$ cat config.mk
export PLATFORM = asap7
export DESIGN_NAME = register_pipe
export DESIGN_NICKNAME = d
export VERILOG_FILES = /design/src/rtl/register_pipe_pkg.sv /design/src/rtl/register_pipe_stage.sv /design/src/rtl/register_pipe.sv
export SDC_FILE = /design/constraint.sdc
export NUM_CORES = 1
export LEC_CHECK = 0
export BUFFER_PORTS_ARGS = -buffer_cell BUFx2_ASAP7_75t_R
export CELL_PAD_IN_SITES_DETAIL_PLACEMENT = 1
export CELL_PAD_IN_SITES_GLOBAL_PLACEMENT = 1
export CORE_UTILIZATION = 35
export CORNER = BC
export DETAILED_ROUTE_END_ITERATION = 10
export GPL_TIMING_DRIVEN = 0
export PLACE_DENSITY = 0.62
export SETUP_SLACK_MARGIN = 50.0
export SKIP_CTS_REPAIR_TIMING = 1
export SLEW_MARGIN = 20
export SYNTH_ARGS = -nofsm -noshare
export SYNTH_HDL_FRONTEND = slang
export SYNTH_SLANG_ARGS = --single-unit
$ cat constraint.sdc
# times in ps, capacitances in fF
create_clock -name clk -period 320 [get_ports clk]
set_clock_uncertainty 10 [all_clocks]
set_input_delay 16 -clock clk [delete_from_list [all_inputs] [get_ports clk]]
set_output_delay 16 -clock clk [all_outputs]
set_load 0.5 [all_outputs]
$ cat src/rtl/register_pipe_pkg.sv
// ----------------------------------------------------------------------------
// register_pipe_pkg: shared types and sizing helper for the elastic pipe.
// Rev 1.0
// ----------------------------------------------------------------------------
`default_nettype none

package register_pipe_pkg;

    typedef enum logic [1:0] {
        EMPTY = 2'd0,
        ONE   = 2'd1,
        FULL  = 2'd2
    } stage_state_e;

    // Floors at 1 bit so the DEPTH=0 build still has a legal o_count port.
    function automatic int count_width(input int depth);
        int w;
        w = $clog2(2 * depth + 1);
        return (w < 1) ? 1 : w;
    endfunction

endpackage

`default_nettype wire

$ cat src/rtl/register_pipe_stage.sv
// ----------------------------------------------------------------------------
// register_pipe_stage: one two-entry skid stage (main M + skid S), registered
// handshake. Optional REGISTER_PIPE_FLUSH_EN adds flush_i. Rev 1.0
// ----------------------------------------------------------------------------
`default_nettype none

module register_pipe_stage
    import register_pipe_pkg::*;
#(
    parameter int                    WORD_WIDTH  = 32,
    parameter logic [WORD_WIDTH-1:0] RESET_VALUE = '0
) (
    input  logic                  clk,
    input  logic                  reset_n,
    input  logic                  clk_en,
`ifdef REGISTER_PIPE_FLUSH_EN
    input  logic                  flush_i,
`endif
    input  logic                  in_valid_i,
    output logic                  in_ready_o,
    input  logic [WORD_WIDTH-1:0] in_data_i,
    output logic                  out_valid_o,
    input  logic                  out_ready_i,
    output logic [WORD_WIDTH-1:0] out_data_o
);

    stage_state_e          state_q, state_d;
    logic [WORD_WIDTH-1:0] m_q, m_d;
    logic [WORD_WIDTH-1:0] s_q, s_d;
    logic                  live_q;
    logic                  w_flush;
    logic                  w_push;
    logic                  w_pop;

`ifdef REGISTER_PIPE_FLUSH_EN
    assign w_flush = flush_i;
`else
    assign w_flush = 1'b0;
`endif

    // Holds ready low while in reset and until the first edge after release.
    always_ff @(posedge clk or negedge reset_n) begin
        if (!reset_n) live_q <= 1'b0;
        else          live_q <= 1'b1;
    end

    assign in_ready_o  = live_q && clk_en && (state_q != FULL) && !w_flush;
    assign out_valid_o = clk_en && (state_q != EMPTY);
    assign out_data_o  = m_q;

    assign w_push = in_valid_i && in_ready_o;
    assign w_pop  = out_valid_o && out_ready_i;

    always_comb begin
        state_d = state_q;
        m_d     = m_q;
        s_d     = s_q;
        if (w_flush) begin
            state_d = EMPTY;
        end else begin
            case (state_q)
                EMPTY: begin
                    if (w_push) begin
                        m_d     = in_data_i;
                        state_d = ONE;
                    end
                end
                ONE: begin
                    if (w_push && w_pop) begin
                        m_d = in_data_i;
                    end else if (w_push) begin
                        s_d     = in_data_i;
                        state_d = FULL;
                    end else if (w_pop) begin
                        state_d = EMPTY;
                    end
                end
                FULL: begin
                    if (w_pop) begin
                        m_d     = s_q;
                        state_d = ONE;
                    end
                end
                default: state_d = EMPTY;
            endcase
        end
    end

    always_ff @(posedge clk or negedge reset_n) begin
        if (!reset_n) begin
            state_q <= EMPTY;
            m_q     <= RESET_VALUE;
            s_q     <= RESET_VALUE;
        end else if (clk_en) begin
            state_q <= state_d;
            m_q     <= m_d;
            s_q     <= s_d;
        end
    end

endmodule

`default_nettype wire

$ cat src/rtl/register_pipe.sv
// ----------------------------------------------------------------------------
// register_pipe: DEPTH cascaded skid stages with occupancy counter; DEPTH=0 is
// a passthrough. Optional REGISTER_PIPE_FLUSH_EN adds i_flush. Rev 1.0
// ----------------------------------------------------------------------------
`default_nettype none

module register_pipe
    import register_pipe_pkg::*;
#(
    parameter int                    WORD_WIDTH  = 32,
    parameter int                    DEPTH       = 2,
    parameter logic [WORD_WIDTH-1:0] RESET_VALUE = '0
) (
    input  logic                          clk,
    input  logic                          reset_n,
    input  logic                          clk_en,
`ifdef REGISTER_PIPE_FLUSH_EN
    input  logic                          i_flush,
`endif
    input  logic                          i_valid,
    output logic                          o_ready,
    input  logic [WORD_WIDTH-1:0]         i_data,
    output logic                          o_valid,
    input  logic                          i_ready,
    output logic [WORD_WIDTH-1:0]         o_data,
    output logic [count_width(DEPTH)-1:0] o_count
);

    localparam int CW = count_width(DEPTH);

    generate
        if (DEPTH == 0) begin : g_bypass
`ifdef REGISTER_PIPE_FLUSH_EN
            assign o_ready = i_ready && clk_en && !i_flush;
`else
            assign o_ready = i_ready && clk_en;
`endif
            assign o_valid = i_valid && clk_en;
            assign o_data  = i_data;
            assign o_count = '0;
        end else begin : g_pipe
            logic                  w_valid [0:DEPTH];
            logic                  w_ready [0:DEPTH];
            logic [WORD_WIDTH-1:0] w_data  [0:DEPTH];
            logic [CW-1:0]         count_q, count_d;
            logic                  w_flush;

`ifdef REGISTER_PIPE_FLUSH_EN
            assign w_flush = i_flush;
`else
            assign w_flush = 1'b0;
`endif

            assign w_valid[0]     = i_valid;
            assign w_data[0]      = i_data;
            assign o_ready        = w_ready[0];
            assign o_valid        = w_valid[DEPTH];
            assign o_data         = w_data[DEPTH];
            assign w_ready[DEPTH] = i_ready;

            for (genvar k = 0; k < DEPTH; k++) begin : g_stage
                register_pipe_stage #(
                    .WORD_WIDTH  (WORD_WIDTH),
                    .RESET_VALUE (RESET_VALUE)
                ) u_stage (
                    .clk         (clk),
                    .reset_n     (reset_n),
                    .clk_en      (clk_en),
`ifdef REGISTER_PIPE_FLUSH_EN
                    .flush_i     (i_flush),
`endif
                    .in_valid_i  (w_valid[k]),
                    .in_ready_o  (w_ready[k]),
                    .in_data_i   (w_data[k]),
                    .out_valid_o (w_valid[k+1]),
                    .out_ready_i (w_ready[k+1]),
                    .out_data_o  (w_data[k+1])
                );
            end

            always_comb begin
                count_d = count_q;
                if (w_flush) begin
                    count_d = '0;
                end else begin
                    count_d = count_q + CW'(i_valid && o_ready) - CW'(o_valid && i_ready);
                end
            end

            always_ff @(posedge clk or negedge reset_n) begin
                if (!reset_n)    count_q <= '0;
                else if (clk_en) count_q <= count_d;
            end

            assign o_count = count_q;
        end
    endgenerate

endmodule

`default_nettype wire

==> flow_summary.toml, run 1 <==
[yosys]
synth_area_leaders = "DFFASRHQNx1 50%, AND3x1 5.6%, AOI211x1 5.5%"
synth_largest_area_cell = "DFFASRHQNx1"
synth_top_cell_area_share_pct = 50.5
syn_inst = 617
ys_warn_count = 1
synth_area_um2 = 102
synthArstFlopShare_pct = 100
yosys-top-cells-count = "136 x DFFASRHQNx1, 71 x INVx1, 65 x AND3x1"
synthFlopType = "DFFASRHQNx1"
seq_area_frac_synth_pct = 50.5
avgSynthCellArea_um2 = 0.166
ys_ff_latch = 136
synth_most_common_cell = "DFFASRHQNx1"
synth.distinct_cells = 40

[timing]
hold_viol_final = 0
rsz0062_at_grt = "false"
finalCritPeriodShare_pct = 82.2
min_period_ps = 263
holdWs_ps = 2.66
fin_setup_tns_ps = 0
worstMarginPinSlew_ps = 179
slew_violations = 0
fmax_ghz = 3.80
finalSetupViolations = 0
relSlewSlack_pct = 44.1

[layout]
antennaDiodeCount = 0
final_nets = 1045
fillers = 1859
utilization_pct = 47.2
drive_gt1_share_pct = 39.1
area_delta_synth_final_pct = 31.7
post-route-cell-area_um2 = 135

[routing]
detail-route-antenna-nets = 0
drt-wirelength-per-cell_um = 2.24
drtPass1Iterations = 4
vias = 7824
drt-total-wl_um = 2560
routed_via_density = 6.85
drc = 0
first_iter_violations = 166

[floorplanning]
core_area_um2 = 285
initial_core_util_pct = 35.9
die_y_um = 19.1
rows = 62
io_pins = 74
dieArea_um2 = 364
die_w_um = 19.1

[worst_setup_path]
worstPathMaxFanout = 6
start_kind = "flop"
worstSetupPathType = "flop to flop"
reg2reg_from = "g_pipe.g_stage[0].u_stage.live_q$_DFF_PN0_"
r2r_setup_slack_ps = 57
worstPathRequired_ps = 357
cp_cell_sequence = "INVx1, OA211x2, BUFx3, AOI21x1, OAI21x1, FAx1, XOR2x2, AND2x2, XNOR2x2"
arrival_ps = 300
slowest_stage = "DFFASRHQNx1"
critPathCaptureType = "flop"
r2r_cells = 9
cp-startpoint = "g_pipe.g_stage[0].u_stage.live_q$_DFF_PN0_"
r2r-end = "o_count[2]$_DFFE_PN0P_"
slowest_delay_ps = 52

[global_routing]
grt_overflow = 0
grt_pass1_vias = 6871
grt_usage_pct = 8.19
grt_max_degree = 54
grt_pass1_wl_um = 3750

[clocking]
cts_tree = "built"
clk_pin_slew_ps = 13
ctsLongestPathBuffers = 2
cts.htree.levels = 4
cts_buffers = 17
clock_latency_ps = 65
root_buffer = "BUFx4"
cts_sinks = 136

[run_status]
status = "completed"

[min_path]
hold_path.class = "input port to async pin"

[placed_design]
gp_congestion = 0.535
placed_area_um2 = 118
dpl.hpwl_um = 1780
place.port_buffers = 72

[power]
p_total_uw = 3140
p_per_area_nw_per_um2 = 23300
leakage_uw = 0.0658
ir_drop_uv = 5800

[job]
maxCapViolations = 0
==> critical path, delay by kind of cell, from the launching register on <==
kind                       cells  cell delay, ps
buffers and inverters          2              37
AOI/OAI and AO/OA              3              61
and+or+nand+nor                1              15
xor gates and xnor gates       2              49
DFF                            1              52
adders and majority gates      1              20
==> placed cells by master, fill, tap and decap left out, types with 3 or more instances in the layout <==
cell type,instances
AOI211x1,32
AND2x2,8
AOI21x1,34
TIEHIx1,137
INVx4,5
AND4x1,4
AND3x1,65
BUFx3,26
DFFASRHQNx1,136
AO32x1,19
BUFx12,3
INVx1,71
OR4x1,4
AO22x1,3
OA21x2,15
OAI21x1,20
INVx2,3
INVx3,7
AO22x2,30
AO21x1,7
BUFx6f,11
OAI22x1,13
OR3x1,34
BUFx12f,3
NAND2x2,4
AOI22x1,32
BUFx2,250
NAND2x1,5
BUFx10,16
==> report_power, final <==
group	switching, uW	internal (uW)	leakage (uW)
registers	229	1130	0.0165
clock network	270	388	0.00462
logic	563	557	0.0447
total	1060	2080	0.0658
==> area by class of cell <==
| type | count | area (um^2) | share of cell area, % |
|---|---|---|---|
| timing repair buffer | 235 | 17.7 | 13.2 |
| multi-input combinational | 345 | 41.1 | 30.6 |
| clock inverter | 10 | 0.802 | 0.596 |
| sequential | 136 | 51.6 | 38.3 |
| tie | 137 | 5.99 | 4.45 |
| clock buffer | 21 | 4.24 | 3.15 |
| buffer | 59 | 6.04 | 4.49 |
| inverter | 76 | 3.43 | 2.55 |
| tap | 124 | 3.62 | 2.69 |
==> per-layer routing <==
metal | routed length (um) | global-route usage, % | vias up
M2 | 1050 | 19.5 | 4586
M6 | 0 | 0 | 0
M7 | 0 | 0 | -
M4 | 148 | 2.28 | 55
M1 | - | - | 2855
M3 | 1300 | 16.3 | 328
M5 | 51 | 2.01 | 0
==> stage by stage <==
step / instances / worst slack (ps)
floorplan: 753 / 56.8
CTS: 982 / 32.6
global placement: 949 / 39.0
global route: 1143 / 51.1
detailed placement: 951 / 36.3
finish: 1143 / 56.9
==> kinds of logic after synthesis <==
kind of cell / Yosys count / share of synthesized area [%]
AND/OR/NAND/NOR: 130 / 11.8
other: 1 / 0.0428
AO/OA/AOI/OAI: 211 / 27.8
adder cells (fa/ha/maj): 1 / 0.200
flip-flops: 136 / 50.5
buffers and inverters: 135 / 9.25
XOR/XNOR: 3 / 0.471
==> sequential cells by signal, indices dropped and copies added (netlist names) <==
register and flops:
g_pipe.g_stage.u_stage.live_q 1, g_pipe.g_stage.u_stage.s_q 64, g_pipe.g_stage.u_stage.out_data_o 64, o_count 3, g_pipe.g_stage.u_stage.state_q 4
==> worst max-delay path by stage <==
stage	slack, ps	cells after the start	to
2_1_floorplan	57	10	o_count[2]$_DFFE_PN0P_
3_3_place_gp	39	10	o_count[2]$_DFFE_PN0P_
3_5_place_dp	36	10	o_count[2]$_DFFE_PN0P_
4_1_cts	33	10	o_count[2]$_DFFE_PN0P_
5_1_grt	51	9	o_count[2]$_DFFE_PN0P_
6_report	57	9	o_count[2]$_DFFE_PN0P_
Note: power is estimated with default switching activity, not from simulation.
==> run 2, diff against run 1 <==
--- a/config.mk
+++ b/config.mk
@@ -5,6 +5,7 @@
 export SDC_FILE = /design/constraint.sdc
 export NUM_CORES = 1
 export LEC_CHECK = 0
+export ABC_AREA = 1
 export BUFFER_PORTS_ARGS = -buffer_cell BUFx2_ASAP7_75t_R
 export CELL_PAD_IN_SITES_DETAIL_PLACEMENT = 1
 export CELL_PAD_IN_SITES_GLOBAL_PLACEMENT = 1
@@ -12,7 +13,7 @@
 export CORNER = BC
 export DETAILED_ROUTE_END_ITERATION = 10
 export GPL_TIMING_DRIVEN = 0
-export PLACE_DENSITY = 0.62
+export PLACE_DENSITY = 0.63
 export SETUP_SLACK_MARGIN = 50.0
 export SKIP_CTS_REPAIR_TIMING = 1
 export SLEW_MARGIN = 20
==> constraint.sdc (replaced) <==
# times in ps, capacitances in fF
create_clock -name clk -period 270 [get_ports clk]
set_clock_uncertainty 10 [all_clocks]
set_input_delay 13.5 -clock clk [delete_from_list [all_inputs] [get_ports clk]]
set_output_delay 13.5 -clock clk [all_outputs]
set_load 0.5 [all_outputs]
==> run 2 against run 1 <==
Cell count is 20% higher; synthesized cell count grew 29%; global-route usage down 1.3 points; core utilization up 1.8 points; non-clock buffer count grew 31; final area up 11%; sequential share of layout area shrank 3.7 points; register-to-register slack lost 34 ps; sequential power increased by 11%; total power increased by 27%; combinational power rose by 54%; largest power group is now combinational cells.
==> flow_summary.toml, run 2 <==
[routing]
routed_via_density = 5.61
wl_m2_um = 1030
first_iter_violations = 105
drt-total-wl_um = 2370
drc = 0
drtPass1Iterations = 3
routed-wl-m3_um = 1180
vias = 7682
detail-route-antenna-nets = 0
route.m4.wl_um = 106
drt-wirelength-per-cell_um = 1.73

[floorplanning]
die_w_um = 19.6
core_area_um2 = 303
io_pins = 74
dieArea_um2 = 384
die_y_um = 19.6
initial_core_util_pct = 35.7
rows = 64

[job]
maxCapViolations = 0

[yosys]
synth.distinct_cells = 25
synthAdderAreaFrac_pct = 0.188
synthSimpleGateAreaFrac_pct = 31.3
synthFlopType = "DFFASRHQNx1"
ys_ff_latch = 136
synth_comb_area_leader = "simple AND/OR/NAND/NOR gates"
synth_area_leaders = "DFFASRHQNx1 48%, NAND2x1 16%, NOR2x1 8.2%"
ys_warn_count = 1
syn_inst = 794
yosys-top-cells-count = "201 x NAND2x1, 136 x DFFASRHQNx1, 107 x INVx1"
synthArstFlopShare_pct = 100
synth_top_cell_area_share_pct = 47.6
seq_area_frac_synth_pct = 47.6
synth_compound_area_share_pct = 12.5
synth_most_common_cell = "NAND2x1"
synthXorXnorAreaFrac_pct = 0.592
synth_largest_area_cell = "DFFASRHQNx1"
avgSynthCellArea_um2 = 0.137
synth_area_um2 = 108

[timing]
relSlewSlack_pct = 56.8
worstMarginPinSlew_ps = 138
slew_violations = 0
fin_ws_ps = 22.9
fmax_ghz = 4.05
holdWs_ps = 2.72
rsz0062_at_grt = "true"
hold_viol_final = 0
finalSetupViolations = 0
finalCritPeriodShare_pct = 91.5
min_period_ps = 247

[min_path]
hold_path_depth = 7
hold_start = "i_data[20]"
hold_path_end = "g_pipe.g_stage[0].u_stage.s_q[20]$_DFFE_PN0P_"
hold_path.class = "input port to flop"

[layout]
layout_common_cells = "244 x BUFx2, 177 x NAND2x1, 137 x TIEHIx1"
mostFrequentLayoutCell = "BUFx2"
area_delta_synth_final_pct = 37.3
antennaDiodeCount = 0
drive_gt1_share_pct = 35.2
final_nets = 1266
fillers = 2155
utilization_pct = 49.1

[clocking]
cts_sinks = 136
clk_pin_slew_ps = 14
cts_buffers = 17
ctsLongestPathBuffers = 2
clock_latency_ps = 63
cts.htree.levels = 4
root_buffer = "BUFx4"
cts_tree = "built"

[global_routing]
grt_pass1_wl_um = 3370
grt_overflow = 0
grt_pass1_vias = 6650
grt_usage_pct = 6.88
use_m3_pct = 13.4
use_m2_pct = 16.6
busiest_layer = "M2"
m4_usage_pct = 1.89
grt_max_degree = 55

[power]
p_total_uw = 3980
leakage_uw = 0.0821
p_per_area_nw_per_um2 = 26700
ir_drop_uv = 5890

[worst_setup_path]
reg2reg_from = "g_pipe.g_stage[0].u_stage.state_q[1]$_DFFE_PN0P_"
critPathCaptureType = "flop"
r2r_cells = 10
r2r-end = "o_count[2]$_DFFE_PN0P_"
worstPathRequired_ps = 307
worstPathMaxFanout = 4
arrival_ps = 284
start_kind = "flop"
worstSetupPathType = "flop to flop"
r2r_setup_slack_ps = 23

[run_status]
status = "completed"

[placed_design]
place.port_buffers = 72
place_ws_ps = -2.01
dpl.hpwl_um = 1530
gp_congestion = 0.518
## run 2: cell types whose count changed after synthesis, sizes merged, moves of 33 or more
cell	before	now
AO22	33	0
AO21	8	99
NAND3	0	35
NOR2	1	104
NAND2	9	205
OR3	35	1
AND3	65	1
INV	76	110
## run 2: stage by stage
stage	TNS (ps)	cell area [um^2]	std cells
2_1_floorplan	0	115	930
3_3_place_gp	-2.30	124	1130
3_5_place_dp	-2.01	124	1132
4_1_cts	-5.72	129	1164
5_1_grt	0	149	1369
6_report	0	149	1369
## run 2: worst max-delay path by stage
stage | startpoint | endpoint | slack, ps | cells after the start
floorplan | g_pipe.g_stage[0].u_stage.state_q[1]$_DFFE_PN0P_ | o_count[2]$_DFFE_PN0P_ | 12 | 10
global placement | g_pipe.g_stage[0].u_stage.state_q[1]$_DFFE_PN0P_ | o_count[2]$_DFFE_PN0P_ | -2 | 10
detailed placement | g_pipe.g_stage[0].u_stage.state_q[1]$_DFFE_PN0P_ | o_count[2]$_DFFE_PN0P_ | -2 | 10
CTS | g_pipe.g_stage[0].u_stage.state_q[1]$_DFFE_PN0P_ | o_count[2]$_DFFE_PN0P_ | -6 | 10
global route | g_pipe.g_stage[0].u_stage.state_q[1]$_DFFE_PN0P_ | o_count[2]$_DFFE_PN0P_ | 18 | 10
finish | g_pipe.g_stage[0].u_stage.state_q[1]$_DFFE_PN0P_ | o_count[2]$_DFFE_PN0P_ | 23 | 10
## run 2: area by class of cell
cell class / instances / area (um^2) / share of cell area [%]
flip-flops and latches: 136 / 51.6 / 34.6
multi-input cells: 501 / 50.0 / 33.6
repair buffers: 279 / 22.7 / 15.2
tie cells: 137 / 5.99 / 4.03
plain buffers: 46 / 4.94 / 3.32
inverters: 110 / 4.90 / 3.29
well taps: 128 / 3.73 / 2.51
clock buffers: 17 / 3.37 / 2.26
clock inverters: 15 / 1.63 / 1.10
## run 2: routing by layer
layer  part of all wire (%)  vias up
M7                        0        -
M6                        0        0
M5                      2.4        0
M4                      4.5       47
M3                       50      219
M2                       43     4268
M1                        -     3148
## run 2: report_power, final
group          internal, uW  leakage [uW]  total (uW)  switching (uW)
sequential             1260        0.0159        1510             253
clock                   387       0.00431         745             357
combinational           856        0.0619        1720             868
## run 2: logic make-up after synthesis
kind of cell	after synthesis
DFF	136
xor gates and xnor gates	4
AOI/OAI and AO/OA	145
other	1
buffers and inverters	156
adders and majority gates	1
and+or+nand+nor	351
## run 2: worst max-delay path, cell delays in order, from the launching register on
cell,delay [ps]
DFFASRHQNx1,54
INVx2,18
NAND2x2,11
NAND2x2,14
NOR2x2,10
XOR2x2,22
OR2x2,18
FAx1,22
OAI21x1,9
AO21x1,17
XOR2x2,24
==> run 3, diff against run 2 <==
==> constraint.sdc (replaced) <==
# times in ps, capacitances in fF
create_clock -name clk -period 273 [get_ports clk]
set_clock_uncertainty 10 [all_clocks]
set_input_delay 13.65 -clock clk [delete_from_list [all_inputs] [get_ports clk]]
set_output_delay 13.65 -clock clk [all_outputs]
set_load 0.5 [all_outputs]
==> run 3 against run 2 <==
Clock power increased by 3%; total power decreased by 2.2%; fmax increased by 0.82%; first-iteration DRC count increased by 18%; critical endpoint unchanged; largest cell class unchanged.
==> flow_summary.toml, run 3 (synthesis gave the netlist of run 2 again) <==
[run_status]
status = "completed"

[layout]
utilization_pct = 48.0
final_nets = 1256
antennaDiodeCount = 0
layout_common_cells = "247 x BUFx2, 197 x NAND2x1, 137 x TIEHIx1"
multi_input_area_um2 = 48.8
drive_gt1_share_pct = 33.0
final_cells = 1359
area_delta_synth_final_pct = 34.3
mostFrequentLayoutCell = "BUFx2"
seq_area_um2 = 51.6
fillers = 2159

[clocking]
ctsLongestPathBuffers = 2
cts_sinks = 136
cts_tree = "built"
cts.htree.levels = 4
clock_latency_ps = 63
clk_pin_slew_ps = 13
cts_buffers = 17
root_buffer = "BUFx4"

[floorplanning]
initial_core_util_pct = 35.7
io_pins = 74
die_w_um = 19.6
dieArea_um2 = 384
rows = 64
die_y_um = 19.6
core_area_um2 = 303

[placed_design]
place.port_buffers = 72
dpl.hpwl_um = 1530
dpl.cell_count = 1132
gp_congestion = 0.525

[power]
ir_drop_uv = 5460
p_per_area_nw_per_um2 = 26700
leakage_uw = 0.0773
p_total_uw = 3890

[worst_setup_path]
path_buf_inv = 1
slowest_delay_ps = 50
critPathCaptureType = "flop"
slowest_stage = "DFFASRHQNx1"
worstPathRequired_ps = 311
start_kind = "flop"
worstPathMaxFanout = 3
worstSetupPathType = "flop to flop"
cp_cell_sequence = "INVx2, NAND2x2, NAND2x2, NOR2x2, XOR2x2, OR2x2, FAx1, OAI21x1, AO21x1, XOR2x2"
arrival_ps = 283
crit_family = "simple AND/OR/NAND/NOR gates"

[routing]
detail-route-antenna-nets = 0
routed_via_density = 5.68
vias = 7722
drc = 0
first_iter_violations = 124
drt-wirelength-per-cell_um = 1.74
drt-total-wl_um = 2360
drtPass1Iterations = 3

[timing]
fmax_ghz = 4.08
holdWs_ps = 2.51
relSlewSlack_pct = 43.1
fin_setup_tns_ps = 0
finalSetupViolations = 0
finalCritPeriodShare_pct = 89.8
rsz0062_at_grt = "true"
hold_viol_final = 0
worstMarginPinSlew_ps = 182
slew_violations = 0
min_period_ps = 245

[global_routing]
grt_pass1_vias = 6593
grt_usage_pct = 6.87
grt_overflow = 0
busiest_layer = "M2"
use_m2_pct = 16.7
grt_pass1_wl_um = 3360
m4_usage_pct = 1.69
use_m3_pct = 13.3
grt_max_degree = 55

[min_path]
hold_path.class = "input port to flop"

[job]
maxCapViolations = 0
run 3: cell type report:
type | count | share of cell area [%]
flip-flops and latches | 136 | 35.4
multi-input cells | 501 | 33.5
repair buffers | 269 | 14.4
tie cells | 137 | 4.12
inverters | 110 | 3.37
plain buffers | 46 | 3.18
clock buffers | 20 | 2.68
well taps | 128 | 2.56
clock inverters | 12 | 0.741
run 3: metal layers:
metal / part of all wire [%] / wire [um]
M2: 43 / 1010
M3: 50 / 1190
M4: 4.3 / 102
M5: 2.6 / 61
M6: 0 / 0
M7: 0 / 0
run 3: worst paths after layout:
path	start	endpoint	slack [ps]	depth (start not counted)
worst min register to register	g_pipe.g_stage[1].u_stage.s_q[29]$_DFFE_PN0P_	g_pipe.g_stage[1].u_stage.s_q[29]$_DFFE_PN0P_	39	2
worst max-delay path	g_pipe.g_stage[0].u_stage.state_q[1]$_DFFE_PN0P_	o_count[2]$_DFFE_PN0P_	28	10
worst min-delay path	i_data[28]	g_pipe.g_stage[0].u_stage.s_q[28]$_DFFE_PN0P_	3	7
max in group asynchronous	reset_n	g_pipe.g_stage[1].u_stage.out_data_o[1]$_DFFE_PN0P_	186	5
worst max register to register	g_pipe.g_stage[0].u_stage.state_q[1]$_DFFE_PN0P_	o_count[2]$_DFFE_PN0P_	28	10
min in group asynchronous	reset_n	g_pipe.g_stage[0].u_stage.s_q[16]$_DFFE_PN0P_	9	6
run 3: through the flow:
step | setup WS [ps] | area (um^2)
floorplan | 14.7 | 114
global placement | 1.15 | 123
detailed placement | 0.0440 | 124
CTS | -3.36 | 129
global route | 21.7 | 146
finish | 27.9 | 146
run 3: tightest hold or removal path, stage by stage:
cell	delay [ps]
BUFx2	10
BUFx2	12
BUFx2	12
BUFx2	12
BUFx2	13
NAND2x1	8
NAND2x1	6
run 3: where the power goes:
group          switching [uW]  internal, uW  leakage, uW  total (uW)
combinational             845           804       0.0569        1650
clock                     338           427      0.00452         765
sequential                232          1250       0.0159        1480
